This run uses the IHP SG13G2 PDK with a modified .lib file. The gates' delay, capacitance and power values were changed, so the results differ from those of the original IHP SG13G2. The other PDK files (.lef, .gds, wire RC) are unchanged.

$ cat src/rtl/uart_pkg.sv
// Shared UART definitions: FSM state encoding, parity mode constants and the
// baud divisor helper. Imported by uart_tx_cfg and intended for a matching receiver.
package uart_pkg;

  typedef enum logic [2:0] {
    StIdle,
    StStart,
    StData,
    StParity,
    StStop
  } uart_state_e;

  localparam int unsigned PAR_NONE = 0;
  localparam int unsigned PAR_EVEN = 1;
  localparam int unsigned PAR_ODD  = 2;

  // Clock cycles per bit; integer division truncates.
  function automatic int unsigned baud_div(input int unsigned f, input int unsigned baud);
    return f / baud;
  endfunction

endpackage

$ cat src/rtl/uart_baud_gen.sv
// Bit-period timer: modulo-DIV counter with synchronous clear.
//  clk   in  system clock
//  rst   in  asynchronous active-low reset
//  en    in  count enable; counter holds while low
//  clr   in  synchronous clear to 0 (takes priority over en)
//  tick  out high during the last cycle of each DIV-cycle period
module uart_baud_gen #(
  parameter int unsigned DIV = 2
) (
  input  logic clk,
  input  logic rst,
  input  logic en,
  input  logic clr,
  output logic tick
);

  localparam int unsigned CntW = (DIV > 1) ? $clog2(DIV) : 1;
  localparam logic [CntW-1:0] CntMax = CntW'(DIV - 1);

  logic [CntW-1:0] cnt_q, cnt_d;

  always_comb begin
    cnt_d = cnt_q;
    if (clr) begin
      cnt_d = '0;
    end else if (en) begin
      cnt_d = (cnt_q == CntMax) ? '0 : cnt_q + CntW'(1);
    end
  end

  assign tick = en && !clr && (cnt_q == CntMax);

  always_ff @(posedge clk or negedge rst) begin
    if (!rst) begin
      cnt_q <= '0;
    end else begin
      cnt_q <= cnt_d;
    end
  end

endmodule

$ cat src/rtl/uart_tx_cfg.sv
// Configurable UART transmitter with valid/ready input handshake.
// Frame: start bit, DATA_BITS data bits LSB first, optional parity, 1 or 2 stop bits.
//  clk    in  system clock
//  rst    in  asynchronous active-low reset
//  data   in  word to send, sampled only on the handshake
//  valid  in  upstream has a word on data
//  ready  out transmitter can accept (idle)
//  tx     out serial line, idle high
//  busy   out frame in progress on the line
//  done   out one-cycle pulse in the final cycle of the last stop bit
module uart_tx_cfg
  import uart_pkg::*;
#(
  parameter int unsigned F         = 50000000,
  parameter int unsigned BAUD      = 9600,
  parameter int unsigned DATA_BITS = 8,
  parameter int unsigned PARITY    = 0,
  parameter int unsigned STOP_BITS = 1
) (
  input  logic                 clk,
  input  logic                 rst,
  input  logic [DATA_BITS-1:0] data,
  input  logic                 valid,
  output logic                 ready,
  output logic                 tx,
  output logic                 busy,
  output logic                 done
);

  localparam int unsigned DIV     = baud_div(F, BAUD);
  localparam int unsigned BitCntW = $clog2(DATA_BITS + 1);

  if (DATA_BITS < 5 || DATA_BITS > 9) begin : gen_bad_data_bits
    $error("uart_tx_cfg: DATA_BITS must be 5..9");
  end
  if (PARITY > 2) begin : gen_bad_parity
    $error("uart_tx_cfg: PARITY must be 0, 1 or 2");
  end
  if (STOP_BITS != 1 && STOP_BITS != 2) begin : gen_bad_stop_bits
    $error("uart_tx_cfg: STOP_BITS must be 1 or 2");
  end
  if (DIV < 2) begin : gen_bad_div
    $error("uart_tx_cfg: F/BAUD must be at least 2");
  end

  uart_state_e          state_q, state_d;
  logic [DATA_BITS-1:0] shift_q, shift_d;
  logic                 par_q, par_d;
  logic [BitCntW-1:0]   bit_cnt_q, bit_cnt_d;
  logic                 stop_cnt_q, stop_cnt_d;
  logic                 tx_q, tx_d;
  logic                 ready_q, ready_d;
  logic                 busy_q, busy_d;
  logic                 done_q, done_d;

  logic xfer;
  logic tick;
  logic baud_en;
  logic bits_last;
  logic stop_last;

  // ready_q is only ever high in idle, so this is the accept condition.
  assign xfer      = valid && ready_q;
  assign baud_en   = (state_q != StIdle);
  assign bits_last = (bit_cnt_q == BitCntW'(DATA_BITS - 1));
  assign stop_last = (STOP_BITS == 1) || stop_cnt_q;

  // Clearing on accept starts the start bit on a fresh full period; thereafter the
  // counter wraps at each tick, which is the bit boundary.
  uart_baud_gen #(
    .DIV (DIV)
  ) u_baud_gen (
    .clk  (clk),
    .rst  (rst),
    .en   (baud_en),
    .clr  (xfer),
    .tick (tick)
  );

  // State register.
  always_ff @(posedge clk or negedge rst) begin
    if (!rst) begin
      state_q <= StIdle;
    end else begin
      state_q <= state_d;
    end
  end

  // Next state and datapath next values.
  always_comb begin
    state_d    = state_q;
    shift_d    = shift_q;
    par_d      = par_q;
    bit_cnt_d  = bit_cnt_q;
    stop_cnt_d = stop_cnt_q;
    unique case (state_q)
      StIdle: begin
        if (xfer) begin
          state_d    = StStart;
          shift_d    = data;
          par_d      = (PARITY == PAR_ODD) ? ~^data : ^data;
          bit_cnt_d  = '0;
          stop_cnt_d = 1'b0;
        end
      end
      StStart: begin
        if (tick) state_d = StData;
      end
      StData: begin
        if (tick) begin
          shift_d = shift_q >> 1;
          if (bits_last) begin
            state_d = (PARITY != PAR_NONE) ? StParity : StStop;
          end else begin
            bit_cnt_d = bit_cnt_q + BitCntW'(1);
          end
        end
      end
      StParity: begin
        if (tick) state_d = StStop;
      end
      StStop: begin
        if (tick) begin
          if (stop_last) begin
            state_d = StIdle;
          end else begin
            stop_cnt_d = 1'b1;
          end
        end
      end
      default: state_d = StIdle;
    endcase
  end

  // Output next values. The line is driven from the current state through a flop, so
  // tx trails the state by one cycle and busy is aligned with tx rather than the FSM.
  always_comb begin
    tx_d = 1'b1;
    unique case (state_q)
      StStart:  tx_d = 1'b0;
      StData:   tx_d = shift_q[0];
      StParity: tx_d = par_q;
      default:  tx_d = 1'b1;
    endcase
    ready_d = (state_d == StIdle);
    busy_d  = (state_q != StIdle);
    done_d  = (state_q == StStop) && tick && stop_last;
  end

  always_ff @(posedge clk or negedge rst) begin
    if (!rst) begin
      shift_q    <= '0;
      par_q      <= 1'b0;
      bit_cnt_q  <= '0;
      stop_cnt_q <= 1'b0;
      tx_q       <= 1'b1;
      ready_q    <= 1'b1;
      busy_q     <= 1'b0;
      done_q     <= 1'b0;
    end else begin
      shift_q    <= shift_d;
      par_q      <= par_d;
      bit_cnt_q  <= bit_cnt_d;
      stop_cnt_q <= stop_cnt_d;
      tx_q       <= tx_d;
      ready_q    <= ready_d;
      busy_q     <= busy_d;
      done_q     <= done_d;
    end
  end

  assign tx    = tx_q;
  assign ready = ready_q;
  assign busy  = busy_q;
  assign done  = done_q;

endmodule

$ cat config.mk
export PLATFORM = ihp-sg13g2
export DESIGN_NAME = uart_tx_cfg
export DESIGN_NICKNAME = d
export VERILOG_FILES = /design/src/rtl/uart_pkg.sv /design/src/rtl/uart_baud_gen.sv /design/src/rtl/uart_tx_cfg.sv
export SDC_FILE = /design/constraint.sdc
export NUM_CORES = 1
export LEC_CHECK = 0
export BUFFER_PORTS_ARGS = -buffer_cell sg13g2_buf_2
export CORE_ASPECT_RATIO = 0.75
export CORE_MARGIN = 20
export CORE_UTILIZATION = 56
export CTS_CLUSTER_SIZE = 5
export DETAILED_ROUTE_END_ITERATION = 8
export LIB_FILES = /design/modified/sg13g2_stdcell_typ_1p20V_25C.lib
export PLACE_DENSITY = 0.77
export RECOVER_POWER = 25
export SYNTH_ARGS = -nofsm -noshare
export SYNTH_HDL_FRONTEND = slang
export SYNTH_SLANG_ARGS = --single-unit
$ cat constraint.sdc
create_clock -name clk -period 2.35 [get_ports clk]
set_input_delay 0.3525 -clock clk [delete_from_list [all_inputs] [get_ports clk]]
set_output_delay 0.3525 -clock clk [all_outputs]
set_load 0.1 [all_outputs]
$ cat ihp-sg13g2_excerpts/config.mk
# From ihp-sg13g2/config.mk (excerpt)
# The design's config.mk overrides what is set with ?=.
export DONT_USE_CELLS += \
sg13g2_lgcp_1 \
sg13g2_sighold \
sg13g2_slgcp_1 \
sg13g2_dfrbp_2
export IO_PLACER_V ?= Metal2
export IO_PLACER_H ?= Metal3
export CORE_MARGIN ?= 17.5
export PLACE_DENSITY ?= 0.65
export MIN_ROUTING_LAYER    ?= Metal2
export MAX_ROUTING_LAYER    ?= Metal5
$ cat ihp-sg13g2_excerpts/tech.lef
# From ihp-sg13g2/lef/sg13g2_tech.lef (excerpt)
LAYER Metal1
  TYPE ROUTING ;
  DIRECTION HORIZONTAL ;
  PITCH 0.42 ;
  WIDTH 0.16 ;
END Metal1
LAYER Metal2
  TYPE ROUTING ;
  DIRECTION VERTICAL ;
  PITCH 0.48 ;
  WIDTH 0.20 ;
END Metal2
LAYER Metal3
  TYPE ROUTING ;
  DIRECTION HORIZONTAL ;
  PITCH 0.42 ;
  WIDTH 0.20 ;
END Metal3
LAYER Metal4
  TYPE ROUTING ;
  DIRECTION VERTICAL ;
  PITCH 0.48 ;
  WIDTH 0.20 ;
END Metal4
LAYER Metal5
  TYPE ROUTING ;
  DIRECTION HORIZONTAL ;
  PITCH 0.42 ;
  WIDTH 0.20 ;
END Metal5
# From ihp-sg13g2/lef/sg13g2_stdcell.lef (excerpt)
SITE CoreSite
  CLASS CORE ;
  SIZE 0.48 BY 3.78 ;
END CoreSite
$ cat ihp-sg13g2_excerpts/setRC.tcl
# From ihp-sg13g2/setRC.tcl (excerpt)
# kohm/um and pF/um, for estimates until the routed wires are extracted.
set_layer_rc -layer Metal2 -resistance 2.53519E-03 -capacitance 1.69121E-04
set_layer_rc -layer Metal3 -resistance 1.54329E-03 -capacitance 1.82832E-04
set_layer_rc -layer Metal4 -resistance 6.31424E-04 -capacitance 1.66454E-04
set_layer_rc -layer Metal5 -resistance 6.84051E-04 -capacitance 8.57431E-05
set_wire_rc -signal -resistance 2.07259E-03 -capacitance 1.73072E-04
set_wire_rc -clock -resistance 2.48603E-03 -capacitance 1.44812E-04
$ cat ihp-sg13g2_excerpts/modified/cells.lib
/* modified .lib: these are not the original PDK's values */
/* Excerpt of the modified library that the flow read. It holds, for a selection of cell families,
   the type with the most total area after synthesis of run 1. Some cells of the worst setup path
   after layout of run 1 are included. Some of that path's arcs have their delay table, with only
   the index points near the path's slews and loads. The other tables are samples, cut to their
   first index points. Everything else is left out. */
/* /design/modified/sg13g2_stdcell_typ_1p20V_25C.lib (modified) */
library (sg13g2_stdcell_typ_1p20V_25C) {
  delay_model : table_lookup;
  capacitive_load_unit (1,pf);
  leakage_power_unit : "1pW";
  time_unit : "1ns";
  voltage_unit : "1V";
  nom_voltage : 1.2;
  power_lut_template (POWER_7x7ds1) {
    variable_1 : input_transition_time;
    variable_2 : total_output_net_capacitance;
  }
  lu_table_template (TIMING_DELAY_7x7ds1) {
    variable_1 : input_net_transition;
    variable_2 : total_output_net_capacitance;
  }
  power_lut_template (passive_POWER_7x1ds1) {
    variable_1 : input_transition_time;
  }
  cell (sg13g2_a21oi_1) {
    area : 9.072;
    cell_leakage_power : 155.689;
    pin (Y) {
      direction : "output";
      function : "!((A1*A2)+B1)";
      max_capacitance : 0.3;
      timing () {
        related_pin : "A1";
        timing_sense : negative_unate;
        timing_type : combinational;
        cell_rise (TIMING_DELAY_7x7ds1) {
          index_1 ("0.0186, 0.0966");
          index_2 ("0.001, 0.0234, 0.039");
          values ( \
            "0.0544158, 0.207295, 0.311734", \
            "0.0842714, 0.244948, 0.349878" \
          );
        }
      }
    }
    pin (A1) {
      direction : "input";
      capacitance : 0.00449074;
      rise_capacitance : 0.00444902;
      fall_capacitance : 0.00453246;
    }
    pin (A2) {
      direction : "input";
      capacitance : 0.00454374;
      rise_capacitance : 0.00461277;
      fall_capacitance : 0.00447471;
    }
    pin (B1) {
      direction : "input";
      capacitance : 0.00428865;
      rise_capacitance : 0.00439371;
      fall_capacitance : 0.00418361;
    }
  }
  cell (sg13g2_and4_1) {
    area : 14.5152;
    cell_leakage_power : 270.398;
    pin (X) {
      direction : "output";
      function : "(A*B*C*D)";
      max_capacitance : 0.3;
      timing () {
        related_pin : "A";
        timing_sense : positive_unate;
        timing_type : combinational;
        cell_rise (TIMING_DELAY_7x7ds1) {
          index_1 ("0.0186, 0.0966, 0.174");
          index_2 ("0.001, 0.0234, 0.039");
          values ( \
            "0.167261, 0.289075, 0.35606", \
            "0.211474, 0.334297, 0.401163", \
            "0.247585, 0.371756, 0.439067" \
          );
        }
      }
    }
    pin (A) {
      direction : "input";
      capacitance : 0.00253565;
      rise_capacitance : 0.00252135;
      fall_capacitance : 0.00254996;
    }
    pin (B) {
      direction : "input";
      capacitance : 0.0026705;
      rise_capacitance : 0.00270738;
      fall_capacitance : 0.0026336;
    }
    pin (C) {
      direction : "input";
      capacitance : 0.00266557;
      rise_capacitance : 0.00271242;
      fall_capacitance : 0.00261873;
    }
    pin (D) {
      direction : "input";
      capacitance : 0.00267409;
      rise_capacitance : 0.00273104;
      fall_capacitance : 0.00261713;
    }
  }
  cell (sg13g2_buf_8) {
    area : 23.5872;
    cell_leakage_power : 692.69;
    pin (X) {
      direction : "output";
      function : "A";
      max_capacitance : 2.4;
      timing () {
        related_pin : "A";
        timing_sense : positive_unate;
        timing_type : combinational;
        cell_rise (TIMING_DELAY_7x7ds1) {
          index_1 ("0.0186, 0.0966, 0.174");
          index_2 ("0.001, 0.1872");
          values ( \
            "0.102802, 0.236828", \
            "0.172368, 0.308559", \
            "0.217628, 0.357431" \
          );
        }
      }
    }
    pin (A) {
      direction : "input";
      capacitance : 0.0131913;
      rise_capacitance : 0.0134116;
      fall_capacitance : 0.012971;
    }
  }
  cell (sg13g2_dfrbpq_1) {
    area : 48.9888;
    cell_leakage_power : 587.093;
    pin (Q) {
      direction : "output";
      function : "IQ";
      max_capacitance : 0.3;
      timing () {
        related_pin : "CLK";
        timing_sense : non_unate;
        timing_type : rising_edge;
        cell_rise (TIMING_DELAY_7x7ds1) {
          index_1 ("0.0186, 0.0966");
          index_2 ("0.001, 0.0234, 0.039");
          values ( \
            "0.226652, 0.321256, 0.384064", \
            "0.28113, 0.376568, 0.439544" \
          );
        }
      }
    }
    pin (CLK) {
      direction : "input";
      capacitance : 0.00335131;
      rise_capacitance : 0.00359291;
      fall_capacitance : 0.00306944;
      internal_power () {
        rise_power (passive_POWER_7x1ds1) {
          index_1 ("0.0186, 0.0966");
          values ( \
            "0.0133666, 0.0128992" \
          );
        }
      }
    }
    pin (D) {
      direction : "input";
      capacitance : 0.00171774;
      rise_capacitance : 0.00170553;
      fall_capacitance : 0.00172996;
    }
    pin (RESET_B) {
      direction : "input";
      capacitance : 0.00615486;
      rise_capacitance : 0.00616687;
      fall_capacitance : 0.00614484;
    }
    ff (IQ,IQN) {
      clear : "RESET_B'";
      clocked_on : "CLK";
      next_state : "D";
    }
  }
  cell (sg13g2_inv_1) {
    area : 5.4432;
    cell_leakage_power : 87.5744;
    pin (Y) {
      direction : "output";
      function : "!(A)";
      max_capacitance : 0.3;
      timing () {
        related_pin : "A";
        timing_sense : negative_unate;
        timing_type : combinational;
        cell_rise (TIMING_DELAY_7x7ds1) {
          index_1 ("0.0186, 0.0966, 0.174");
          index_2 ("0.001, 0.0234, 0.039");
          values ( \
            "0.0351656, 0.145174, 0.219114", \
            "0.0681151, 0.217818, 0.294705", \
            "0.0845754, 0.275361, 0.361215" \
          );
        }
      }
    }
    pin (A) {
      direction : "input";
      capacitance : 0.00295347;
      rise_capacitance : 0.00300678;
      fall_capacitance : 0.00290018;
    }
  }
  cell (sg13g2_mux2_1) {
    area : 18.144;
    cell_leakage_power : 315.314;
    pin (X) {
      direction : "output";
      function : "(!S*A0)+(S*A1)";
      max_capacitance : 0.3;
      timing () {
        related_pin : "A0";
        timing_sense : positive_unate;
        timing_type : combinational;
        cell_rise (TIMING_DELAY_7x7ds1) {
          index_1 ("0.0186, 0.0966, 0.174");
          index_2 ("0.001, 0.0234");
          values ( \
            "0.101869, 0.192928", \
            "0.147661, 0.239148", \
            "0.178822, 0.271461" \
          );
        }
      }
      internal_power () {
        related_pin : "S";
        rise_power (POWER_7x7ds1) {
          index_1 ("0.0186, 0.0966, 0.174");
          index_2 ("0.001, 0.0234, 0.039");
          values ( \
            "0.0105291, 0.0109705, 0.0110024", \
            "0.0104231, 0.0108422, 0.01091", \
            "0.0103869, 0.0107239, 0.0107953" \
          );
        }
      }
    }
    pin (A0) {
      direction : "input";
      capacitance : 0.00375374;
      rise_capacitance : 0.00381106;
      fall_capacitance : 0.00369641;
    }
    pin (A1) {
      direction : "input";
      capacitance : 0.00389422;
      rise_capacitance : 0.00395132;
      fall_capacitance : 0.00383713;
    }
    pin (S) {
      direction : "input";
      capacitance : 0.00681792;
      rise_capacitance : 0.0068804;
      fall_capacitance : 0.00675544;
    }
  }
  cell (sg13g2_nand2_1) {
    area : 7.2576;
    cell_leakage_power : 147.055;
    pin (Y) {
      direction : "output";
      function : "!(A*B)";
      max_capacitance : 0.3;
    }
    pin (A) {
      direction : "input";
      capacitance : 0.00294365;
      rise_capacitance : 0.00298619;
      fall_capacitance : 0.0029011;
    }
    pin (B) {
      direction : "input";
      capacitance : 0.00303768;
      rise_capacitance : 0.00315795;
      fall_capacitance : 0.0029174;
    }
  }
  cell (sg13g2_nand3_1) {
    area : 9.072;
    pin (Y) {
      direction : "output";
      function : "!(A*B*C)";
      max_capacitance : 0.3;
      timing () {
        related_pin : "B";
        timing_sense : negative_unate;
        timing_type : combinational;
        cell_rise (TIMING_DELAY_7x7ds1) {
          index_1 ("0.0186, 0.0966");
          index_2 ("0.001, 0.0234, 0.039");
          values ( \
            "0.0454873, 0.143367, 0.21009", \
            "0.0878524, 0.210091, 0.278617" \
          );
        }
      }
      timing () {
        related_pin : "C";
        timing_sense : negative_unate;
        timing_type : combinational;
        cell_fall (TIMING_DELAY_7x7ds1) {
          index_1 ("0.3294, 0.6408");
          index_2 ("0.001, 0.0234");
          values ( \
            "0.189803, 0.454961", \
            "0.236743, 0.57037" \
          );
        }
      }
    }
    pin (A) {
      direction : "input";
      capacitance : 0.00293737;
      rise_capacitance : 0.00297405;
      fall_capacitance : 0.00290068;
    }
    pin (B) {
      direction : "input";
      capacitance : 0.00306968;
      rise_capacitance : 0.00317721;
      fall_capacitance : 0.00296215;
    }
    pin (C) {
      direction : "input";
      capacitance : 0.00303875;
      rise_capacitance : 0.00316226;
      fall_capacitance : 0.00291525;
    }
  }
  cell (sg13g2_nand4_1) {
    area : 10.8864;
    pin (Y) {
      direction : "output";
      function : "!(A*B*C*D)";
      max_capacitance : 0.3;
      timing () {
        related_pin : "B";
        timing_sense : negative_unate;
        timing_type : combinational;
        cell_fall (TIMING_DELAY_7x7ds1) {
          index_1 ("0.174, 0.3294");
          index_2 ("0.001, 0.0234, 0.039");
          values ( \
            "0.177925, 0.479856, 0.670567", \
            "0.218939, 0.564915, 0.763586" \
          );
        }
      }
    }
    pin (A) {
      direction : "input";
      capacitance : 0.00292845;
      rise_capacitance : 0.00296052;
      fall_capacitance : 0.00289637;
    }
    pin (B) {
      direction : "input";
      capacitance : 0.00307055;
      rise_capacitance : 0.00316912;
      fall_capacitance : 0.00297196;
    }
    pin (C) {
      direction : "input";
      capacitance : 0.00308965;
      rise_capacitance : 0.00320119;
      fall_capacitance : 0.00297811;
    }
    pin (D) {
      direction : "input";
      capacitance : 0.00305933;
      rise_capacitance : 0.0031837;
      fall_capacitance : 0.00293497;
    }
  }
  cell (sg13g2_nor2_1) {
    area : 7.2576;
    cell_leakage_power : 85.4112;
    pin (Y) {
      direction : "output";
      function : "!(A+B)";
      max_capacitance : 0.3;
    }
    pin (A) {
      direction : "input";
      capacitance : 0.00380085;
      rise_capacitance : 0.00376523;
      fall_capacitance : 0.00383647;
    }
    pin (B) {
      direction : "input";
      capacitance : 0.00364882;
      rise_capacitance : 0.00374096;
      fall_capacitance : 0.00355668;
    }
  }
  cell (sg13g2_nor4_1) {
    area : 10.8864;
    pin (Y) {
      direction : "output";
      function : "!(A+B+C+D)";
      max_capacitance : 0.3;
      timing () {
        related_pin : "C";
        timing_sense : negative_unate;
        timing_type : combinational;
        cell_rise (TIMING_DELAY_7x7ds1) {
          index_1 ("0.3294, 0.6408, 1.263");
          index_2 ("0.001, 0.0234");
          values ( \
            "0.235099, 0.66851", \
            "0.282979, 0.796892", \
            "0.357359, 0.996942" \
          );
        }
      }
    }
    pin (A) {
      direction : "input";
      capacitance : 0.00373344;
      rise_capacitance : 0.0036905;
      fall_capacitance : 0.00377636;
    }
    pin (B) {
      direction : "input";
      capacitance : 0.00375375;
      rise_capacitance : 0.00374234;
      fall_capacitance : 0.00376515;
    }
    pin (C) {
      direction : "input";
      capacitance : 0.00371541;
      rise_capacitance : 0.00373271;
      fall_capacitance : 0.0036981;
    }
    pin (D) {
      direction : "input";
      capacitance : 0.00354074;
      rise_capacitance : 0.00365557;
      fall_capacitance : 0.00342591;
    }
  }
  cell (sg13g2_o21ai_1) {
    area : 9.072;
    cell_leakage_power : 130.439;
    pin (Y) {
      direction : "output";
      function : "!((A1+A2)*B1)";
      max_capacitance : 0.3;
      timing () {
        related_pin : "A1";
        timing_sense : negative_unate;
        timing_type : combinational;
        cell_rise (TIMING_DELAY_7x7ds1) {
          index_1 ("0.0186, 0.0966, 0.174");
          index_2 ("0.001, 0.0234");
          values ( \
            "0.0828835, 0.277297", \
            "0.118232, 0.31748", \
            "0.141216, 0.351869" \
          );
        }
      }
    }
    pin (A1) {
      direction : "input";
      capacitance : 0.00397843;
      rise_capacitance : 0.00408773;
      fall_capacitance : 0.00386913;
    }
    pin (A2) {
      direction : "input";
      capacitance : 0.00394191;
      rise_capacitance : 0.0041625;
      fall_capacitance : 0.00372132;
    }
    pin (B1) {
      direction : "input";
      capacitance : 0.00378736;
      rise_capacitance : 0.00389355;
      fall_capacitance : 0.00368118;
    }
  }
  cell (sg13g2_or2_1) {
    area : 9.072;
    cell_leakage_power : 153.959;
    pin (X) {
      direction : "output";
      function : "(A+B)";
      max_capacitance : 0.3;
    }
    pin (A) {
      direction : "input";
      capacitance : 0.00286375;
      rise_capacitance : 0.00285279;
      fall_capacitance : 0.0028747;
    }
    pin (B) {
      direction : "input";
      capacitance : 0.00266466;
      rise_capacitance : 0.00272479;
      fall_capacitance : 0.00260451;
    }
  }
  cell (sg13g2_or4_1) {
    area : 14.5152;
    pin (X) {
      direction : "output";
      function : "(A+B+C+D)";
      max_capacitance : 0.3;
      timing () {
        related_pin : "D";
        timing_sense : positive_unate;
        timing_type : combinational;
        cell_fall (TIMING_DELAY_7x7ds1) {
          index_1 ("0.174, 0.3294");
          index_2 ("0.001, 0.0234");
          values ( \
            "0.2782, 0.405914", \
            "0.334, 0.464008" \
          );
        }
      }
    }
    pin (A) {
      direction : "input";
      capacitance : 0.00300191;
      rise_capacitance : 0.00301718;
      fall_capacitance : 0.00298663;
    }
    pin (B) {
      direction : "input";
      capacitance : 0.00289669;
      rise_capacitance : 0.00293741;
      fall_capacitance : 0.00285599;
    }
    pin (C) {
      direction : "input";
      capacitance : 0.00285869;
      rise_capacitance : 0.00291783;
      fall_capacitance : 0.00279957;
    }
    pin (D) {
      direction : "input";
      capacitance : 0.00276346;
      rise_capacitance : 0.00288442;
      fall_capacitance : 0.00264249;
    }
  }
  cell (sg13g2_xnor2_1) {
    area : 14.5152;
    cell_leakage_power : 165.552;
    pin (Y) {
      direction : "output";
      function : "!(A^B)";
      max_capacitance : 0.3;
      timing () {
        related_pin : "A";
        timing_sense : non_unate;
        timing_type : combinational;
        cell_rise (TIMING_DELAY_7x7ds1) {
          index_1 ("0.0186, 0.0966");
          index_2 ("0.001, 0.0234");
          values ( \
            "0.0984569, 0.337411", \
            "0.148307, 0.395635" \
          );
        }
      }
      internal_power () {
        related_pin : "B";
        rise_power (POWER_7x7ds1) {
          index_1 ("0.0186, 0.0966");
          index_2 ("0.001, 0.0234");
          values ( \
            "0.00739783, 0.00736709", \
            "0.00708425, 0.00723086" \
          );
        }
      }
    }
    pin (A) {
      direction : "input";
      capacitance : 0.00843268;
      rise_capacitance : 0.00848247;
      fall_capacitance : 0.0083829;
    }
    pin (B) {
      direction : "input";
      capacitance : 0.00763247;
      rise_capacitance : 0.00766441;
      fall_capacitance : 0.00760052;
    }
  }
}
Results with the modified .lib:
# [The excerpt's cells in the synthesized netlist of run 1]
[synth_cell_usage] cell="dfrbpq_1" n=33 total_area_um2=1616.6
[synth_cell_usage] cell="mux2_1" n=14 total_area_um2=254.0
[synth_cell_usage] cell="xnor2_1" n=10 total_area_um2=145.2
[synth_cell_usage] cell="nor2_1" n=16 total_area_um2=116.1
[synth_cell_usage] cell="a21oi_1" n=12 total_area_um2=108.9
[synth_cell_usage] cell="nand2_1" n=14 total_area_um2=101.6
[synth_cell_usage] cell="nand3_1" n=10 total_area_um2=90.7
[synth_cell_usage] cell="nand4_1" n=6 total_area_um2=65.3
[synth_cell_usage] cell="o21ai_1" n=7 total_area_um2=63.5
[synth_cell_usage] cell="inv_1" n=9 total_area_um2=49.0
[synth_cell_usage] cell="and4_1" n=2 total_area_um2=29.0
[synth_cell_usage] cell="buf_8" n=1 total_area_um2=23.6
[synth_cell_usage] cell="nor4_1" n=2 total_area_um2=21.8
[synth_cell_usage] cell="or2_1" n=2 total_area_um2=18.1
[synth_cell_usage] cell="or4_1" n=1 total_area_um2=14.5
[synth_cell_usage] cell="types not in the excerpt (14)" n=37 total_area_um2=400.8
[synth_cell_usage] cell="all cells" n=176 total_area_um2=3118.8

# [Slew, load and delay along the final worst setup path of run 1]
# Extracted parasitics: loads include the wires, and delays are computed at the effective capacitance, not at the whole load.
[layout_path_start] path_kind="reg-to-reg" launch_clock_arrival_ns=0.5120
[layout_arcs] cell="dfrbpq_1" arc="CLK->Q" edge_in_out="rise->rise" wire_delay_in_ns=0.0000 input_slew_ns=0.0854 load_cap_pF=0.0310 arc_delay_ns=0.3990
[layout_arcs] cell="nand4_1" arc="B->Y" edge_in_out="rise->fall" wire_delay_in_ns=0.0004 input_slew_ns=0.1901 load_cap_pF=0.0218 arc_delay_ns=0.4673
[layout_arcs] cell="nor4_1" arc="C->Y" edge_in_out="fall->rise" wire_delay_in_ns=0.0003 input_slew_ns=0.4329 load_cap_pF=0.0174 arc_delay_ns=0.5873
[layout_arcs] cell="nand3_1" arc="C->Y" edge_in_out="rise->fall" wire_delay_in_ns=0.0001 input_slew_ns=0.5469 load_cap_pF=0.0070 arc_delay_ns=0.3060
[layout_arcs] cell="or4_1" arc="D->X" edge_in_out="fall->fall" wire_delay_in_ns=0.0000 input_slew_ns=0.2048 load_cap_pF=0.0039 arc_delay_ns=0.3061
[layout_arcs] cell="nand3_1" arc="B->Y" edge_in_out="fall->rise" wire_delay_in_ns=0.0000 input_slew_ns=0.0682 load_cap_pF=0.0022 arc_delay_ns=0.0784
[layout_path_end] arrival_ns=2.6568 t_required_ns=2.6832 slack_ns=0.0264

Results with the modified .lib:
==> flow_summary.ini, run 1 <==
[power_and_ir_drop]
p_total_mw = 1.72
power_density_mw_per_mm2 = 482
ir_worst_vdd_v = 0.00239
leakagePower_nw = 120

[floorplan]
io_pins = 15
dieArea_mm2 = 0.0132
die_h_um = 105
num_rows = 16
coreArea_mm2 = 0.00520
start_util_pct = 60.0
tap_cells = 0
die_w_um = 126

[sta]
finalHoldViolations = 0
tightest_slew_ns = 0.547
drv_fanout = 0
relSlewSlack_pct = 78.2
finalSetupViolCount = 0
min_period_over_period_pct = 98.9
finalClockSkew_ns = 0.00659
finalCriticalPeriod_ns = 2.32
slew_violations = 0
fmax_ghz = 0.430
rsz0062_at_grt = yes

[place]
globalplace.congestion = 0.459
placed_area_mm2 = 0.00335
port-buffer-count = 14
dp_hpwl_um = 3880

[grt]
grt_max_degree = 9
grt_pass1_vias = 1449
grt_pass1_wl_um = 8600
grt_util_all_layers_pct = 5.88
grt_antenna_before_repair = 0
overflow = 0

[cells_and_area]
num-nets-final = 226
fill_cells = 246
layout_commonest_cell = dfrbpq_1
multi_input_area_mm2 = 0.00142
syn2layout_area_growth_pct = 14.3
fin_area_mm2 = 0.00357
drive_above_1_share_pct = 13.6
seqCellArea_mm2 = 0.00162
final_cell_mix = 33 x dfrbpq_1, 24 x buf_1, 16 x nor2_1
antenna-diode-count = 0

[setup_path]
required_ns = 2.68
reg2reg_from = u_baud_gen.cnt_q[4]
crit_fanout = 7
r2r_setup_slack_ns = 0.03
r2r_end = u_baud_gen.cnt_q[12]
start_kind = flop
cp_data_arrival_time_ns = 2.66
reg2reg_depth = 5
end_kind = flop
path_class = flop to flop

[hold_path]
hold_start = data[7]
hold_path.class = input pin to flop
hold_end = shift_q[7]
holdPathStages = 3

[clock_network]
path_clk_slew_ns = 0.09
cts_buffers = 9
ctsHtreeMaxLevel = 3
clk_latency_ns = 0.51
cts-root-buf = buf_4
cts.path.max_buffers = 2
cts_tree = done
cts_sinks = 33

[synthesis]
synthesis.area_per_instance_um2 = 17.7
synth.yosys.seq_area_share_pct = 51.8
synth_cell_types = 29
yosysTopAreaCell = dfrbpq_1
synth_area_leaders = dfrbpq_1 52%, mux2_1 8.1%, xnor2_1 4.7%
ys_warn_count = 1
ys_ff_latch = 33
syn_area_mm2 = 0.00312
syn_nets = 187
netlist_instances = 176
synthDominantCellAreaShare_pct = 51.8

[detailed_routing]
dr_wl_metal3_um = 2410
drt_iter0_markers = 58
routedLengthmetal2_um = 2670
ant_nets = 0
top_layer = Metal4
drc = 0
routed_wl_um = 5180
routedWlPerCell_um = 23.6
via_count = 1376
via_per_inst = 6.25
dr_wl_metal4_um = 101
first_pass_iters = 4

[outcome]
status = finished clean

[flow_run]
maxCapViolCount = 0
-- flip-flops by register name (all words and copies together) (netlist names) --
name and count:
par_q 1, busy 1, done 1, shift_q 8, state_q 3, u_baud_gen.cnt_q 13
bit_cnt_q 4, ready 1, tx 1
-- how the worst max path moves through the flow --
stage / start / endpoint / slack, ns
finish: u_baud_gen.cnt_q[4] / u_baud_gen.cnt_q[12] / 0.03
detailed placement: state_q[1] / u_baud_gen.cnt_q[2] / 0.14
floorplan: u_baud_gen.cnt_q[3] / shift_q[1] / 0.30
global placement: valid / shift_q[5] / 0.21
CTS: state_q[1] / u_baud_gen.cnt_q[2] / 0.07
global route: u_baud_gen.cnt_q[4] / u_baud_gen.cnt_q[12] / -0.04
-- worst max-delay path, cell delays in order (launching register included) --
cell	delay, ns
dfrbpq_1	0.40
nand4_1	0.47
nor4_1	0.59
nand3_1	0.31
or4_1	0.31
nand3_1	0.08
-- cell families (layout without fill, tap and decap cells) --
kind of cell | Yosys count | after routing | share of synthesized area [%]
and+or+nand+nor | 75 | 75 | 21.9
DFF | 33 | 33 | 51.8
xor gates and xnor gates | 15 | 15 | 6.98
buffers and inverters | 14 | 58 | 3.32
AOI/OAI and AO/OA | 25 | 25 | 7.85
muxes | 14 | 14 | 8.14
-- cell usage after synthesis --
library cell	count
dfrbpq_1	33
nor2_1	16
mux2_1	14
nand2_1	14
a21oi_1	12
nand3_1	10
xnor2_1	10
inv_1	9
o21ai_1	7
nand2b_1	6
nand4_1	6
nor3_1	5
xor2_1	5
a22oi_1	4
nor2b_1	4
buf_1	3
a221oi_1	2
and2_1	2
and4_1	2
nor4_1	2
or2_1	2
and3_1	1
buf_2	1
buf_8	1
nand2_2	1
nand3b_1	1
nor4_2	1
or3_1	1
or4_1	1
-- power breakdown --
part	total, mW	internal (mW)	switching, mW
clock	0.319	0.155	0.164
combinational	0.244	0.106	0.138
sequential	1.15	1.07	0.0874
total	1.72	1.33	0.389
-- metrics by stage --
step / cells / worst slack, ns / util, % / hold WS [ns] / TNS [ns]
finish: 220 / 0.0264 / 68.6 / 0.201 / 0
global route: 220 / -0.0396 / 68.6 / 0.175 / -0.0396
CTS: 218 / 0.0742 / 67.9 / 0.183 / 0
detailed placement: 202 / 0.143 / 64.4 / 0.422 / 0
global placement: 202 / 0.207 / 64.4 / 0.415 / 0
floorplan: 176 / 0.296 / - / 0.390 / 0
-- final cells by class --
| class | instances | area share [%] |
|---|---|---|
| flip-flops and latches | 33 | 45.3 |
| inverters | 9 | 1.37 |
| multi-input cells | 129 | 39.8 |
| repair buffers | 33 | 8.35 |
| clock buffers | 16 | 5.09 |
-- timing repair --
action / CTS / global route
setup buffers: 0 / 2
endpoints found under the setup margin: 0 / 15
hold buffers: 0 / 0
resized for setup: 0 / 4
-- metal layers --
metal / up-vias / track usage (%)
Metal3: 35 / 9.88
Metal5: - / 0
Metal2: 617 / 14.0
Metal4: 0 / 0.182
Metal1: 724 / -
No activity file was read; power rests on OpenSTA's default activity.
==> inputs of run 2 (changes only) <==
--- a/config.mk
+++ b/config.mk
@@ -5,14 +5,14 @@
 export SDC_FILE = /design/constraint.sdc
 export NUM_CORES = 1
 export LEC_CHECK = 0
-export BUFFER_PORTS_ARGS = -buffer_cell sg13g2_buf_2
 export CORE_ASPECT_RATIO = 0.75
 export CORE_MARGIN = 20
 export CORE_UTILIZATION = 56
 export CTS_CLUSTER_SIZE = 5
 export DETAILED_ROUTE_END_ITERATION = 8
+export DONT_BUFFER_PORTS = 1
 export LIB_FILES = /design/modified/sg13g2_stdcell_typ_1p20V_25C.lib
-export PLACE_DENSITY = 0.77
+export PLACE_DENSITY = 0.74
 export RECOVER_POWER = 25
 export SYNTH_ARGS = -nofsm -noshare
 export SYNTH_HDL_FRONTEND = slang
Results with the modified .lib:
==> run 2 against run 1 <==
  * Via count decreased by 2.0%
  * Global-route usage fell by 0.27 points
  * Routed wire length shrank 2.2%
  * Power down 1.1%
  * Critical path depth increased by 1
  * Clock-buffer cell count is the same
  * Critical endpoint is now u_baud_gen.cnt_q[11]
==> flow_summary.ini, run 2 (same netlist as run 1, synthesis figures left out) <==
[outcome]
status = finished clean

[cells_and_area]
final_core_util_pct = 66.8
final_cell_mix = 33 x dfrbpq_1, 23 x buf_1, 16 x nor2_1
drive_above_1_share_pct = 6.73
fin_area_mm2 = 0.00347
largest_register = u_baud_gen.cnt_q
fin_cells = 208
layout_commonest_cell = dfrbpq_1
top_regs = u_baud_gen.cnt_q: 13 flops, shift_q: 8 flops, bit_cnt_q: 4 flops
largest_reg_flops = 13
syn2layout_area_growth_pct = 11.2
num-nets-final = 214
antenna-diode-count = 0

[setup_path]
worst-path-buf-inv = 1
required_ns = 2.66
cp_data_arrival_time_ns = 2.56
path_class = flop to flop
start_kind = flop
end_kind = flop
path_cells = nor3_1 -> buf_1 -> nor4_1 -> nand3_1 -> xor2_1 -> nor2_1
cp_slowest_stage_delay_ns = 0.42
critPathSlowestCell = dfrbpq_1
crit_fanout = 8
crit_family = simple AND/OR/NAND/NOR gates

[power_and_ir_drop]
power_density_mw_per_mm2 = 490
leakagePower_nw = 125
seqPwrFrac_pct = 68.1
p_int_mw = 1.33
power.switching_uw = 373
pwr-share-comb_pct = 13.2
netSwitchingFraction_pct = 22.0
ir_worst_vdd_v = 0.00377
clock_power_share_pct = 18.7

[detailed_routing]
first_pass_iters = 4
via_per_inst = 6.49
drt_iter0_markers = 90
ant_nets = 0
dr_wl_metal4_um = 67
routedLengthmetal2_um = 2690
drc = 0
via_count = 1349
dr_wl_metal3_um = 2310
routedWlPerCell_um = 24.4
routed_wl_um = 5070

[place]
port-buffer-count = 0
dp_cells = 184
globalplace.congestion = 0.484
dp_hpwl_um = 3600
placed_area_mm2 = 0.00319

[sta]
relSlewSlack_pct = 69.1
fmax_ghz = 0.445
finalClockSkew_ns = 0.00778
whs_ns = 0.159
drv_fanout = 0
finalSetupViolCount = 0
slew_violations = 0
min_period_over_period_pct = 95.7
finalCriticalPeriod_ns = 2.25
tightest_slew_ns = 0.774
finalHoldViolations = 0
rsz0062_at_grt = yes

[floorplan]
coreArea_mm2 = 0.00520
io_pins = 15
dieArea_mm2 = 0.0132
die_w_um = 126
start_util_pct = 60.0
tap_cells = 0
num_rows = 16
die_h_um = 105

[grt]
overflow = 0
grt_pass1_wl_um = 8290
grt_max_degree = 20
grt_util_all_layers_pct = 5.62
grt_antenna_before_repair = 0
grt_pass1_vias = 1389

[clock_network]
cts-root-buf = buf_4
clk_latency_ns = 0.50
cts.path.max_buffers = 2
path_clk_slew_ns = 0.09
ctsHtreeMaxLevel = 3
cts_setup_buffers = 0
cts_tree = done
cts_sinks = 33
cts_buffers = 9

[hold_path]
hold_path.class = input pin to flop

[flow_run]
maxCapViolCount = 0
[run 2: layout make-up]
type	instances	area, um^2
Sequential cell	33	1620
Inverter	9	49.0
Multi-Input combinational cell	129	1410
Fill cell	252	1730
Timing Repair Buffer	21	212
Clock buffer	16	181
[run 2: power by group through the flow]
stage          combinational, mW  sequential, mW  clock, mW
2_1_floorplan              0.182            1.16          0
3_3_place_gp               0.199            1.17          0
3_5_place_dp               0.207            1.18          0
4_1_cts                    0.219            1.16      0.324
5_1_grt                    0.250            1.17      0.350
6_report                   0.225            1.16      0.317
[run 2: worst paths after layout]
check                           startpoint              endpoint  slack, ns  depth (start not counted)
worst min-delay path               data[6]            shift_q[6]       0.16                          2
worst min register to register       par_q                    tx       0.47                          1
worst max-delay path            state_q[2]  u_baud_gen.cnt_q[11]       0.10                          6
worst max register to register  state_q[2]  u_baud_gen.cnt_q[11]       0.10                          6
max in group asynchronous              rst          bit_cnt_q[0]       0.59                          3
min in group asynchronous              rst            shift_q[7]       1.10                          2
[run 2: layer usage]
layer	part of all wire [%]	GRT usage, %	up-vias
Metal1	-	-	702
Metal2	53	14.1	623
Metal3	46	9.04	24
Metal4	1.3	0	0
Metal5	0	0	-
[run 2: timing repair]
action,in CTS,in global routing
hold buffers,3,0
gates resized for setup,0,1
endpoints found under the hold margin,20,0
setup endpoints to repair,0,9
[run 2: worst register-to-register path, stage by stage, from the launching register on]
cell and delay, ns:
dfrbpq_1 0.42, nor3_1 0.25, buf_1 0.29, nor4_1 0.42, nand3_1 0.30, xor2_1 0.27, nor2_1 0.11
[run 2: stage by stage]
step / power [mW] / setup slack, ns / setup TNS (ns)
global placement: 1.37 / 0.280 / 0
CTS: 1.70 / 0.130 / 0
detailed placement: 1.39 / 0.180 / 0
floorplan: 1.34 / 0.296 / 0
finish: 1.70 / 0.100 / 0
global route: 1.77 / -0.00414 / -0.00414
